--- config.mk ---
export PLATFORM = asap7
export DESIGN_NAME = sum_accum
export DESIGN_NICKNAME = d
export VERILOG_FILES = /design/src/rtl/sum_accum_pkg.sv /design/src/rtl/sum_accum_ctr.sv /design/src/rtl/sum_accum.sv
export SDC_FILE = /design/constraint.sdc
export NUM_CORES = 1
export LEC_CHECK = 0
export BUFFER_PORTS_ARGS = -buffer_cell BUFx2_ASAP7_75t_R
export CAP_MARGIN = 20
export CORE_MARGIN = 1.2
export CORE_UTILIZATION = 32
export CORNER = TC
export DETAILED_ROUTE_END_ITERATION = 16
export SKIP_CTS_REPAIR_TIMING = 1
export SLEW_MARGIN = 20
export SYNTH_ARGS = -nofsm -noshare
export SYNTH_HDL_FRONTEND = slang
export SYNTH_SLANG_ARGS = --single-unit
--- constraint.sdc ---
# times in ps, capacitances in fF
create_clock -name i_clk -period 597 [get_ports i_clk]
set_input_delay 149.25 -clock i_clk [delete_from_list [all_inputs] [get_ports i_clk]]
set_output_delay 149.25 -clock i_clk [all_outputs]
set_load 0.5 [all_outputs]
--- src/rtl/sum_accum_pkg.sv ---
// Shared types and width helpers for the sum accumulator.
// st_e frame FSM states; acc_width/cnt_width size the total and counter.
package sum_accum_pkg;

  typedef enum logic [1:0] {
    IDLE,
    ACCUM,
    DONE
  } st_e;

  function automatic int acc_width(
    input int w,
    input int d
  );
    return w + 1 + $clog2(d);
  endfunction

  function automatic int cnt_width(
    input int d
  );
    return $clog2(d + 1);
  endfunction

endpackage

--- src/rtl/sum_accum_ctr.sv ---
// Sample counter for one frame of DEPTH accepted beats.
// Ports: i_clk, i_rst, inc, clr -> count, last (final beat of frame).
module sum_accum_ctr
  import sum_accum_pkg::*;
#(
  parameter  int DEPTH = 8,
  localparam int CNT_W = cnt_width(DEPTH)
) (
  input  logic             i_clk,
  input  logic             i_rst,
  input  logic             inc,
  input  logic             clr,
  output logic [CNT_W-1:0] count,
  output logic             last
);

  assign last = inc & (count == CNT_W'(DEPTH - 1));

  always_ff @(posedge i_clk or posedge i_rst) begin
    if (i_rst) begin
      count <= '0;
    end else if (clr) begin
      count <= '0;
    end else if (inc) begin
      count <= count + CNT_W'(1);
    end
  end

endmodule

--- src/rtl/sum_accum.sv ---
// Accumulates DEPTH adder sums per frame; total out via valid/ready.
// Ports: i_sum/valid/ready in, i_clear abort, o_acc/valid/ready out, o_count.
// Optional o_avg (frame mean) under macro SUM_ACC_AVG_EN.
module sum_accum
  import sum_accum_pkg::*;
#(
  parameter  int WIDTH = 4,
  parameter  int DEPTH = 8,
  localparam int ACC_W = acc_width(WIDTH, DEPTH),
  localparam int CNT_W = cnt_width(DEPTH)
) (
  input  logic             i_clk,
  input  logic             i_rst,
  input  logic [WIDTH:0]   i_sum,
  input  logic             i_sum_valid,
  output logic             o_sum_ready,
  input  logic             i_clear,
  output logic [ACC_W-1:0] o_acc,
  output logic             o_acc_valid,
  input  logic             i_acc_ready,
  output logic [CNT_W-1:0] o_count
`ifdef SUM_ACC_AVG_EN
  ,
  output logic [WIDTH:0]   o_avg
`endif
);

  st_e              state;
  logic [ACC_W-1:0] acc;
  logic             acc_valid;
  logic             in_beat;
  logic             out_beat;
  logic             last;

  if (DEPTH < 1) begin : g_bad_depth
    $error("sum_accum: DEPTH must be >= 1");
  end

  // Ready comes from state alone so it never depends on i_sum_valid.
  assign o_sum_ready = (state != DONE) & ~i_rst;
  assign in_beat     = i_sum_valid & o_sum_ready;
  assign out_beat    = acc_valid & i_acc_ready;

  sum_accum_ctr #(
    .DEPTH(DEPTH)
  ) u_ctr (
    .i_clk(i_clk),
    .i_rst(i_rst),
    .inc  (in_beat & ~i_clear),
    .clr  (i_clear | out_beat),
    .count(o_count),
    .last (last)
  );

  always_ff @(posedge i_clk or posedge i_rst) begin
    if (i_rst) begin
      state     <= IDLE;
      acc       <= '0;
      acc_valid <= 1'b0;
    end else if (i_clear) begin
      state     <= IDLE;
      acc       <= '0;
      acc_valid <= 1'b0;
    end else begin
      unique case (state)
        IDLE: begin
          if (in_beat) begin
            acc       <= ACC_W'(i_sum);
            state     <= last ? DONE : ACCUM;
            acc_valid <= last;
          end
        end
        ACCUM: begin
          if (in_beat) begin
            acc <= acc + ACC_W'(i_sum);
            if (last) begin
              state     <= DONE;
              acc_valid <= 1'b1;
            end
          end
        end
        DONE: begin
          if (i_acc_ready) begin
            acc       <= '0;
            state     <= IDLE;
            acc_valid <= 1'b0;
          end
        end
        default: begin
          state     <= IDLE;
          acc       <= '0;
          acc_valid <= 1'b0;
        end
      endcase
    end
  end

  assign o_acc       = acc;
  assign o_acc_valid = acc_valid;

`ifdef SUM_ACC_AVG_EN
  localparam int AVG_SH = $clog2(DEPTH);

  if ((DEPTH & (DEPTH - 1)) != 0) begin : g_bad_avg
    $error("sum_accum: averaging needs a power-of-two DEPTH");
  end

  // ACC_W is exactly WIDTH+1+AVG_SH, so the mean is the top slice.
  assign o_avg = acc[AVG_SH +: WIDTH + 1];
`endif

endmodule
Word-level counts from Yosys, hierarchy flattened
Index checks and enable logic that the tools add are counted.
- bits in registers: 15
- bits of input ports: 10
- add/sub/neg operators: 2
- equality and inequality tests: 8
- muxes and demuxes: 20
- bitwise operators: 8
- reductions and logical operators: 4
- operators by type and width (operator ; number):
    8-bit two-way mux ; 4
    8-bit case mux with 3 select lines ; 1
    2-bit two-way mux ; 6
    3-bit != test (second input constant) ; 4
    8-bit by 5-bit adder with 8-bit output ; 1
    4-bit two-way mux ; 2
    2-bit case mux with 3 select lines ; 1
    1-bit bitwise AND ; 5
    1-bit two-way mux ; 5
    4-bit by 1-bit adder with 4-bit output (second input constant) ; 1
    4-bit by 3-bit equality test with 1-bit output (second input constant) ; 1
    4-bit AND reduction ; 1
    1-bit case mux with 3 select lines ; 1
    3-bit AND reduction ; 1
    2-bit by 1-bit equality test with 1-bit output (second input constant) ; 1
    2-bit equality test (second input constant) ; 1
    2-bit zero test ; 1
    2-bit != test (second input constant) ; 1
    1-bit inverter ; 2
    2-bit nonzero test ; 1
    1-bit OR ; 1

Longest topological paths before layout
Gate-level depths: netlist of run 1.
- depth after elaboration: 9
- depth in mapped cells: 8
- depth with buffers taken out: 8

Cells and area by module
From an unflattened synthesis of run 1, not the netlist that was laid out.
- cell total of the unflattened synthesis: 125
- area total of the unflattened synthesis: 15.411 µm²
- modules (own cells, without submodules) (module ; times used ; cells an instance ; area each (µm²) ; sequential area each (µm²)):
    sum_accum ; 1 ; 99 ; 12.101 ; 3.791
    sum_accum_ctr ; 1 ; 26 ; 3.310 ; 1.516

Worst setup path before layout of run 1
OpenSTA, ideal clock, no wires.
- path type: input -> register
- from: input port i_rst
- to: register acc_valid (netlist: o_acc_valid)
- library setup time: 18.7 ps
- arrival: 338.8 ps
- data required time: 578.3 ps
- setup slack: 239.5 ps
- stages: 6
- buffers on the path: 0
- cells stage by stage: INVx1 -> NAND2x1 -> OR4x1 -> OR3x1 -> NOR2x1 -> OR2x2
- cells in the longest elaborated chain, start to end: 8
- ends and longest elaborated chain (item ; RTL line ; RTL):
    from (decl) ; sum_accum.sv:13 ; input logic i_rst,
    1-bit inverter * ; sum_accum.sv:40 ; assign o_sum_ready = (state != DONE) & ~i_rst;
    1-bit bitwise AND * ; sum_accum.sv:40 ;
    1-bit bitwise AND * ; sum_accum.sv:41 ; assign in_beat = i_sum_valid & o_sum_ready;
    1-bit bitwise AND ; sum_accum.sv:49 ; .inc (in_beat & ~i_clear),
    1-bit bitwise AND ; sum_accum_ctr.sv:17 ; assign last = inc & (count == CNT_W'(DEPTH - 1));
    1-bit two-way mux ; sum_accum.sv:67 ; if (in_beat) begin
    1-bit case mux with 3 select lines ; sum_accum.sv:65 ; unique case (state)
    1-bit two-way mux ; sum_accum.sv:60 ; end else if (i_clear) begin
    to (signal assigned) ; sum_accum.sv:70 ; acc_valid <= last;
    to (decl) ; sum_accum.sv:30 ; logic acc_valid;
Mark *: on every way between the ends. The rest lies on a longest branch, timed or not. The select of a mux whose other input is x is not followed.
A chain may end at the register's enable or synchronous reset.

Worst setup path in the final report of run 1
- from: register state[0]
- to: output port o_sum_ready
- cells in the longest elaborated chain, start to end: 2
- ends and longest elaborated chain (item ; RTL line ; RTL):
    from (decl) ; sum_accum.sv:28 ; st_e state;
    from (signal assigned) ; sum_accum.sv:69 ; state <= last ? DONE : ACCUM;
    2-bit != test ; sum_accum.sv:40 ;
    1-bit bitwise AND ; sum_accum.sv:40 ;
    to (decl) ; sum_accum.sv:16 ; output logic o_sum_ready,
No other way between the ends.

==> metrics.cfg, run 1 <==
[clock_tree]
cts_max_path_buffers = 2
cts-htree-levels = 1
tritoncts = built
clock_sinks = 14
clk-insertion-delay-late_ps = 43
root_buffer = BUFx2
cts_made_buffers = 3
clk_pin_slew_ps = 28

[timing]
period_needed_ps = 374
slew_violations = 0
maxSlewHeadroom_pct = 57.1
fin_hold_ws_ps = 74.9
hold_violations = 0
period_share_pct = 62.7
tns_ps = 0
rsz0062_at_grt = false
fmax_mhz = 2670
worst_pin_slew_ps = 137
finalSetupViolations = 0
timing.final.ws_setup_ps = 223
skew_ps = 3.55

[placed_design]
io_buffers = 23
place_inst = 197
place_congestion = 0.529
dp.final_hpwl_um = 239
place_ws_ps = 196

[setup_path]
cp_slowest_cell = DFFASRHQNx1
critPathLaunchType = flip-flop
worstSetupEndpointType = output port
cp_num_buf_inv = 1
reg2reg_slack_ps = 295
crit_path_max_incr_delay_ps = 104
cp_max_fo = 12
crit_type = flip-flop to output port
path_cells = AND2x2 > NOR2x1 > BUFx2
cp_top_family = flip-flops
required_ps = 448
critPathArrivalTime_ps = 225

[route]
wl_m2_um = 125
drt_pre_antenna_iters = 2
routed-wl-m3_um = 135
drc = 0
ant_nets = 0
totalWireLength_um = 296
vias = 1127
avgRoutedWirePerCell_um = 1.47
wl_m4_um = 23
detailedRoute.firstIterationViolations = 19
viasPerCell = 5.61

[global_routing]
grt_util_all_layers_pct = 4.58
grt_pass1_vias = 1127
grt-ovfl-total = 0
grt_pass1_wl_um = 511
grt_start_max_net_pins = 17

[power_and_ir_drop]
leakage_uw = 0.0133
peakVddDrop_uv = 610
power.density_nw_per_um2 = 3220

[logic_synthesis]
synthArstFlopShare_pct = 100
yosysSeqAreaShare_pct = 35.6
ys.flop_type = DFFASRHQNx1
avgSynthCellArea_um2 = 0.130
yosys_warnings = 1
synthCells = 115
synth_cell_type_count = 33
synthesis.area_um2 = 14.9
synth-seq-cells = 14

[floorplanning]
die_w_um = 9.23
fp.coreArea_um2 = 43.7
initial_core_util_pct = 34.1
placement_rows = 24
die_h_um = 9.23
die_area_um2 = 85.1
io_pins = 24

[layout]
post-route-util_pct = 42.8
diodes = 0
final_cells = 201
area_delta_synth_final_pct = 25.6
drive_above_1_share_pct = 39.9
final_nets = 165

[run_status]
status = finished, final reports clean

[worst_hold_path]
hold_path_class = flip-flop to flip-flop

[job]
cap_violations = 0

==> stage by stage <==
stage,instance area [um2],total power [uW]
floorplan,15.5,35.9
global placement,18.3,40.5
detailed placement,18.3,40.7
CTS,18.7,60.6
global route,18.7,63.0
finish,18.7,60.2
==> state kept, by name, summed over array words and instances, names as in the netlist <==
register / flops
o_acc_valid: 1
u_ctr.count: 4
state: 1
o_acc: 8
==> final timing paths <==
check / cells after the start / endpoint / startpoint
min: 2 / o_acc[7]$_DFFE_PP0P_ / o_acc[7]$_DFFE_PP0P_
max: 3 / o_sum_ready / state[0]$_DFFE_PP0P_
max in group asynchronous: 2 / o_acc[5]$_DFFE_PP0P_ / i_rst
min reg2reg: 2 / o_acc[7]$_DFFE_PP0P_ / o_acc[7]$_DFFE_PP0P_
max reg2reg: 5 / o_acc[7]$_DFFE_PP0P_ / state[0]$_DFFE_PP0P_
min in group asynchronous: 2 / o_acc[1]$_DFFE_PP0P_ / i_rst
==> Yosys cell counts (3+ instances only) <==
cell	instances	area (um2)
INVx1	20	0.875
DFFASRHQNx1	14	5.31
AND2x2	12	1.05
NOR2x1	9	0.787
AO21x1	7	0.612
AND4x1	4	0.408
NAND2x1	4	0.350
OAI21x1	4	0.467
XNOR2x2	4	0.642
AO32x1	3	0.350
OA211x2	3	0.350
OR2x2	3	0.262
OR3x1	3	0.262
XOR2x2	3	0.481
==> routing by layer <==
metal,share of wire (%),up-vias,track usage (%)
M1,-,438,-
M2,42,629,9.70
M3,46,47,8.78
M4,7.8,13,2.03
M5,3.7,0,1.82
M6,0,0,0
M7,0,-,0
==> final cells by class <==
class                   count  area (um2)
inverters                  22        1.02
flip-flops and latches     14        5.31
well taps                  48        1.40
tie cells                  14       0.612
multi-input cells          76        8.33
repair buffers             23        1.68
clock buffers               4       0.394
fillers                   233        25.0
==> power by group <==
group | total, uW | internal [uW] | switching, uW
sequential | 20.9 | 18.9 | 1.92
combinational | 19.2 | 9.58 | 9.61
clock | 20.2 | 10.8 | 9.43
==> cell usage in the layout (no fill, tap or decap), types with 2 or more instances in the layout <==
cell and instances:
OAI21x1 4, MAJx2 2, NAND2x1 4, AND2x2 12, OA211x2 3, AND4x1 4
OR3x1 3, BUFx2 26, INVx1 20, NOR2x1 9, AO22x1 2, XNOR2x2 4
OA21x2 2, XOR2x2 3, AO32x1 3, TIEHIx1 14, AO21x1 7, OR2x2 3
DFFASRHQNx1 14
==> worst min-delay path, cell delays in order, from the launching register on <==
cell and delay (ps):
DFFASRHQNx1 65, OAI21x1 11, AND3x2 17
==> cell families (layout without fill, tap and decap cells) <==
kind of cell	after synthesis	in the layout	synth area share, %
and+or+nand+nor	39	39	23.7
AOI/OAI and AO/OA	26	26	20.3
buffers and inverters	24	49	8.31
DFF	14	14	35.6
xor gates and xnor gates	8	8	8.70
adders and majority gates	3	3	3.13
other	1	14	0.293
No activity file was read; power rests on OpenSTA's default activity.
==> run 2, diff against run 1 <==
--- a/config.mk
+++ b/config.mk
@@ -5,6 +5,7 @@
 export SDC_FILE = /design/constraint.sdc
 export NUM_CORES = 1
 export LEC_CHECK = 0
+export ABC_AREA = 1
 export BUFFER_PORTS_ARGS = -buffer_cell BUFx2_ASAP7_75t_R
 export CAP_MARGIN = 20
 export CORE_MARGIN = 1.2
==> constraint.sdc (replaced) <==
# times in ps, capacitances in fF
create_clock -name i_clk -period 360 [get_ports i_clk]
set_input_delay 90 -clock i_clk [delete_from_list [all_inputs] [get_ports i_clk]]
set_output_delay 90 -clock i_clk [all_outputs]
set_load 0.5 [all_outputs]
==> run 2 against run 1 <==
  * Routed wire length up 7.8%
  * Global-route usage down 0.13 points
  * Via count up 5.7%
  * Utilization down 0.21 points
  * Register-to-register slack worse by 220 ps
  * Count of clock-buffer cells in the layout unchanged
  * Die area up 6.7%
  * Critical path depth up 4
  * Largest cell class unchanged
==> metrics.cfg, run 2 <==
[run_status]
status = finished, final reports clean

[logic_synthesis]
synth_top_area_share_pct = 32.6
synth_area_leader_cell = DFFASRHQNx1
yosys_warnings = 1
synth-seq-cells = 14
yosysSeqAreaShare_pct = 32.6
avgSynthCellArea_um2 = 0.119
synthArstFlopShare_pct = 100
synth_cell_type_count = 24
ys.flop_type = DFFASRHQNx1
synthesis.area_um2 = 16.3
yosys-top-cells-area = DFFASRHQNx1 (33%), NOR2x1 (8.6%), INVx1 (7.8%), OAI21x1 (7.2%), NAND2x1 (7.0%)
synth_most_common_cell = INVx1
synthTopCellsByCount = INVx1 (29), NOR2x1 (16), DFFASRHQNx1 (14)
synthCells = 137

[timing]
slew_violations = 0
finalSetupViolations = 0
tns_ps = 0
worst_pin_slew_ps = 99.0
period_share_pct = 77.8
hold_violations = 0
skew_ps = 2.95
rsz0062_at_grt = false
fin_hold_ws_ps = 69.0
maxSlewHeadroom_pct = 69.0
period_needed_ps = 280
fmax_mhz = 3570

[power_and_ir_drop]
power.density_nw_per_um2 = 10500
total_power_uw = 214
leakage_uw = 0.0135
peakVddDrop_uv = 1690

[clock_tree]
cts_max_path_buffers = 2
clk-insertion-delay-late_ps = 42
root_buffer = BUFx2
clk_pin_slew_ps = 26
cts-htree-levels = 1
cts_made_buffers = 3
tritoncts = built
clock_sinks = 14

[floorplanning]
die_area_um2 = 90.8
placement_rows = 25
io_pins = 24
initial_core_util_pct = 34.1
die_w_um = 9.53
fp.coreArea_um2 = 47.7
die_h_um = 9.53

[setup_path]
crit_type = flip-flop to flip-flop
worstSetupEndpointType = flip-flop
cp_max_fo = 8
critPathLaunchType = flip-flop
required_ps = 385
critPathArrivalTime_ps = 306

[global_routing]
grt-ovfl-total = 0
grt_start_max_net_pins = 15
grt_util_all_layers_pct = 4.46
grt_pass1_wl_um = 519
grt_pass1_vias = 1162

[route]
detailedRoute.firstIterationViolations = 31
avgRoutedWirePerCell_um = 1.41
routed-wl-m3_um = 157
drt_pre_antenna_iters = 4
vias = 1191
drc = 0
totalWireLength_um = 319
viasPerCell = 5.25
wl_m2_um = 137
wl_m4_um = 19
ant_nets = 0
highest_layer = M5

[placed_design]
io_buffers = 23
dp.final_hpwl_um = 278
place_congestion = 0.567

[worst_hold_path]
hold_path_class = input port to async pin

[layout]
layout_common_cells = INVx1 (29), BUFx2 (26), NOR2x1 (16), DFFASRHQNx1 (14), TIEHIx1 (14)
fillers = 262
diodes = 0
final_nets = 189
largest_reg_flops = 8
drive_above_1_share_pct = 26.6
area_delta_synth_final_pct = 25.1
final_common_cell = INVx1

[job]
cap_violations = 0

run 2: cell types whose count changed in the layout (fill, tap and decap cells not counted), sizes merged, moves of 4 or more:
cell   previous run  this run
AND2             12         3
AND3              2         6
AOI21             1         9
INV              22        33
NAND2             4        16
NOR2              9        16
OAI21             4        10
XNOR2             5         1
run 2: kinds of logic after synthesis:
logic type,Yosys count,share of synthesized area (%)
other cells,1,0.269
flops,14,32.6
simple gates,47,27.3
compound gates,34,23.4
xor+xnor,4,3.94
buf+inv,35,10.4
fa+ha+maj,2,2.06
run 2: per-layer routing:
layer  up-vias  track usage (%)
M1         490                -
M2         648             9.66
M3          44             9.45
M4           9             1.28
M5           0             1.04
M6           0                0
M7           -                0
run 2: cell type report:
cell class,count,area [um2],share of cell area [%]
Sequential cell,14,5.31,26.1
Tie cell,14,0.612,3.01
Tap cell,50,1.46,7.16
Timing Repair Buffer,25,1.85,9.10
Multi-Input combinational cell,87,9.23,45.3
Inverter,33,1.50,7.38
Clock buffer,4,0.394,1.93
run 2: path summary, 6_finish.rpt:
path | from | to | cells after the start | slack [ps]
max in group asynchronous | i_rst | o_acc_valid$_DFFE_PP0P_ | 3 | 272
worst max register to register | o_acc_valid$_DFFE_PP0P_ | o_acc[6]$_DFFE_PP0P_ | 7 | 80
worst min register to register | o_acc[2]$_DFFE_PP0P_ | o_acc[2]$_DFFE_PP0P_ | 1 | 72
min in group i_clk | o_acc[2]$_DFFE_PP0P_ | o_acc[2]$_DFFE_PP0P_ | 1 | 72
worst max-delay path | o_acc_valid$_DFFE_PP0P_ | o_acc[6]$_DFFE_PP0P_ | 7 | 80
worst min-delay path | i_rst | u_ctr.count[2]$_DFFE_PP0P_ | 3 | 69
run 2: report_power, final:
part           leakage [uW]  internal (uW)  switching, uW  total (uW)
logic                0.0109           51.7           70.1         122
clock network      0.000443           17.8           14.8        32.7
registers           0.00210           46.0           13.0        59.0
total                0.0135            116           98.0         214
run 2: through the flow:
step	instance area [um2]	utilization [%]	worst slack [ps]	cells
2_1_floorplan	16.8	-	31.9	150
3_3_place_gp	20.0	41.8	47.4	223
3_5_place_dp	20.0	41.8	45.3	223
4_1_cts	20.4	42.6	79.2	227
5_1_grt	20.4	42.6	67.4	227
6_report	20.4	42.6	79.8	227
run 2: worst max-delay path, cell delays in order, from the launching register on:
cell	delay, ps
DFFASRHQNx1	81
INVx2	26
AND4x1	39
AOI21x1	37
NAND2x2	30
INVx2	13
AO21x1	25
NOR2x1	12
==> run 3, diff against run 2 <==
==> constraint.sdc (replaced) <==
# times in ps, capacitances in fF
create_clock -name i_clk -period 230 [get_ports i_clk]
set_input_delay 57.5 -clock i_clk [delete_from_list [all_inputs] [get_ports i_clk]]
set_output_delay 57.5 -clock i_clk [all_outputs]
set_load 0.5 [all_outputs]
==> run 3 against run 2 <==
  * The run now ends with setup timing unresolved
  * Routed wire length up 10%
  * Register-to-register slack got worse by 100 ps
  * Worst setup slack worse by 100 ps
  * Critical path type unchanged
  * Critical endpoint unchanged
==> metrics.cfg, run 3 (synthesis gave the netlist of run 2 again) <==
[worst_hold_path]
hold_path_class = input port to async pin

[setup_path]
crit_type = flip-flop to flip-flop
required_ps = 256
startpoint = state[0]$_DFFE_PP0P_
cp_max_fo = 4
reg2reg_depth = 7
critPathArrivalTime_ps = 280
critPathLaunchType = flip-flop
r2r_start = state[0]$_DFFE_PP0P_
worstSetupEndpointType = flip-flop
reg2reg_slack_ps = -24
reg2reg_to = o_acc[6]$_DFFE_PP0P_

[clock_tree]
cts_max_path_buffers = 2
clk-insertion-delay-late_ps = 43
clock_sinks = 14
root_buffer = BUFx2
cts-htree-levels = 1
tritoncts = built
cts_made_buffers = 3
clk_pin_slew_ps = 26

[layout]
multiInputGateArea_um2 = 9.58
drive_above_1_share_pct = 45.2
largest_reg_flops = 8
final_nets = 234
finalInstanceArea_um2 = 24.9
area_delta_synth_final_pct = 52.8
final_common_cell = BUFx3
seq_area_um2 = 5.31
fillers = 285
diodes = 0
layout_common_cells = BUFx3 (48), INVx1 (25), BUFx2 (22), NOR2x1 (15)

[timing]
finalSetupViolations = 14
fmax_mhz = 3940
maxSlewHeadroom_pct = 84.7
tns_ps = -166
period_needed_ps = 254
period_share_pct = 110
skew_ps = 3.41
timing.final.ws_setup_ps = -23.9
slew_violations = 0
worst_pin_slew_ps = 48.9
rsz0062_at_grt = true
hold_violations = 0

[placed_design]
place_congestion = 0.518
io_buffers = 23
dp.final_hpwl_um = 295
place_ws_ps = -32.5
place_area_um2 = 23.4

[floorplanning]
die_h_um = 9.53
placement_rows = 25
die_w_um = 9.53
fp.coreArea_um2 = 47.7
io_pins = 24
die_area_um2 = 90.8
initial_core_util_pct = 34.1

[route]
ant_nets = 0
wl_m2_um = 122
routed-wl-m3_um = 181
viasPerCell = 5.06
drc = 0
avgRoutedWirePerCell_um = 1.30
wl_m4_um = 28
detailedRoute.firstIterationViolations = 13
vias = 1372
drt_pre_antenna_iters = 2
totalWireLength_um = 351

[global_routing]
grt_pass1_wl_um = 585
grt-ovfl-total = 0
grt_start_max_net_pins = 15
grt_pass1_vias = 1390
grt_util_all_layers_pct = 5.10

[power_and_ir_drop]
power.density_nw_per_um2 = 16600
peakVddDrop_uv = 3090
leakage_uw = 0.0207

[job]
cap_violations = 0

[run_status]
failed_checks = setup timing
status = finished, violations left

run 3: cell count changes in the layout (fill, tap and decap cells not counted), moves of 3 or more:
cell / previous run / this run
BUFx3: 2 / 48
BUFx2: 26 / 22
INVx3: 0 / 4
INVx1: 29 / 25
NAND2x2: 3 / 7
BUFx6f: 0 / 3
NAND2x1: 13 / 9
run 3: stage by stage:
step,power [uW],hold slack [ps],util (%),instances
6_report,413,35.5,52.1,271
5_1_grt,434,34.2,52.1,271
4_1_cts,390,36.0,49.5,264
3_5_place_dp,354,76.6,49.0,261
3_3_place_gp,352,75.1,49.0,261
2_1_floorplan,257,46.5,-,150
run 3: layout make-up:
| cell class | instances | share of cell area, % |
|---|---|---|
| Clock buffer | 3 | 0.880 |
| Inverter | 33 | 6.69 |
| Multi-Input combinational cell | 87 | 38.5 |
| Sequential cell | 14 | 21.3 |
| Tap cell | 50 | 5.87 |
| Tie cell | 14 | 2.46 |
| Timing Repair Buffer | 70 | 24.2 |
run 3: where the power goes:
group / total, uW / leakage, uW / switching, uW / internal (uW)
Clock: 36.5 / 0.000205 / 23.0 / 13.6
Sequential: 84.9 / 0.00210 / 13.0 / 72.0
Combinational: 292 / 0.0184 / 140 / 152
run 3: critical path: stages (launching register included):
cell	delay [ps]
DFFASRHQNx1	74
BUFx3	26
AND4x1	37
AOI21x1	24
BUFx6f	26
BUFx6f	17
AO21x1	22
NOR2x1	10
run 3: per-layer routing:
layer	track usage (%)	share of wire [%]
M6	0	0
M5	2.33	5.1
M2	9.90	35
M4	1.74	8.0
M7	0	0
M3	10.7	52
run 3: worst max path at each step:
stage,to,slack [ps],depth (start not counted)
after global placement,o_acc[4]$_DFFE_PP0P_,-30,10
final,o_acc[6]$_DFFE_PP0P_,-24,7
after global routing,o_acc[6]$_DFFE_PP0P_,-30,7
after floorplan,o_acc[6]$_DFFE_PP0P_,-33,9
after CTS,o_acc[6]$_DFFE_PP0P_,-27,7
after detailed placement,o_acc[4]$_DFFE_PP0P_,-33,10
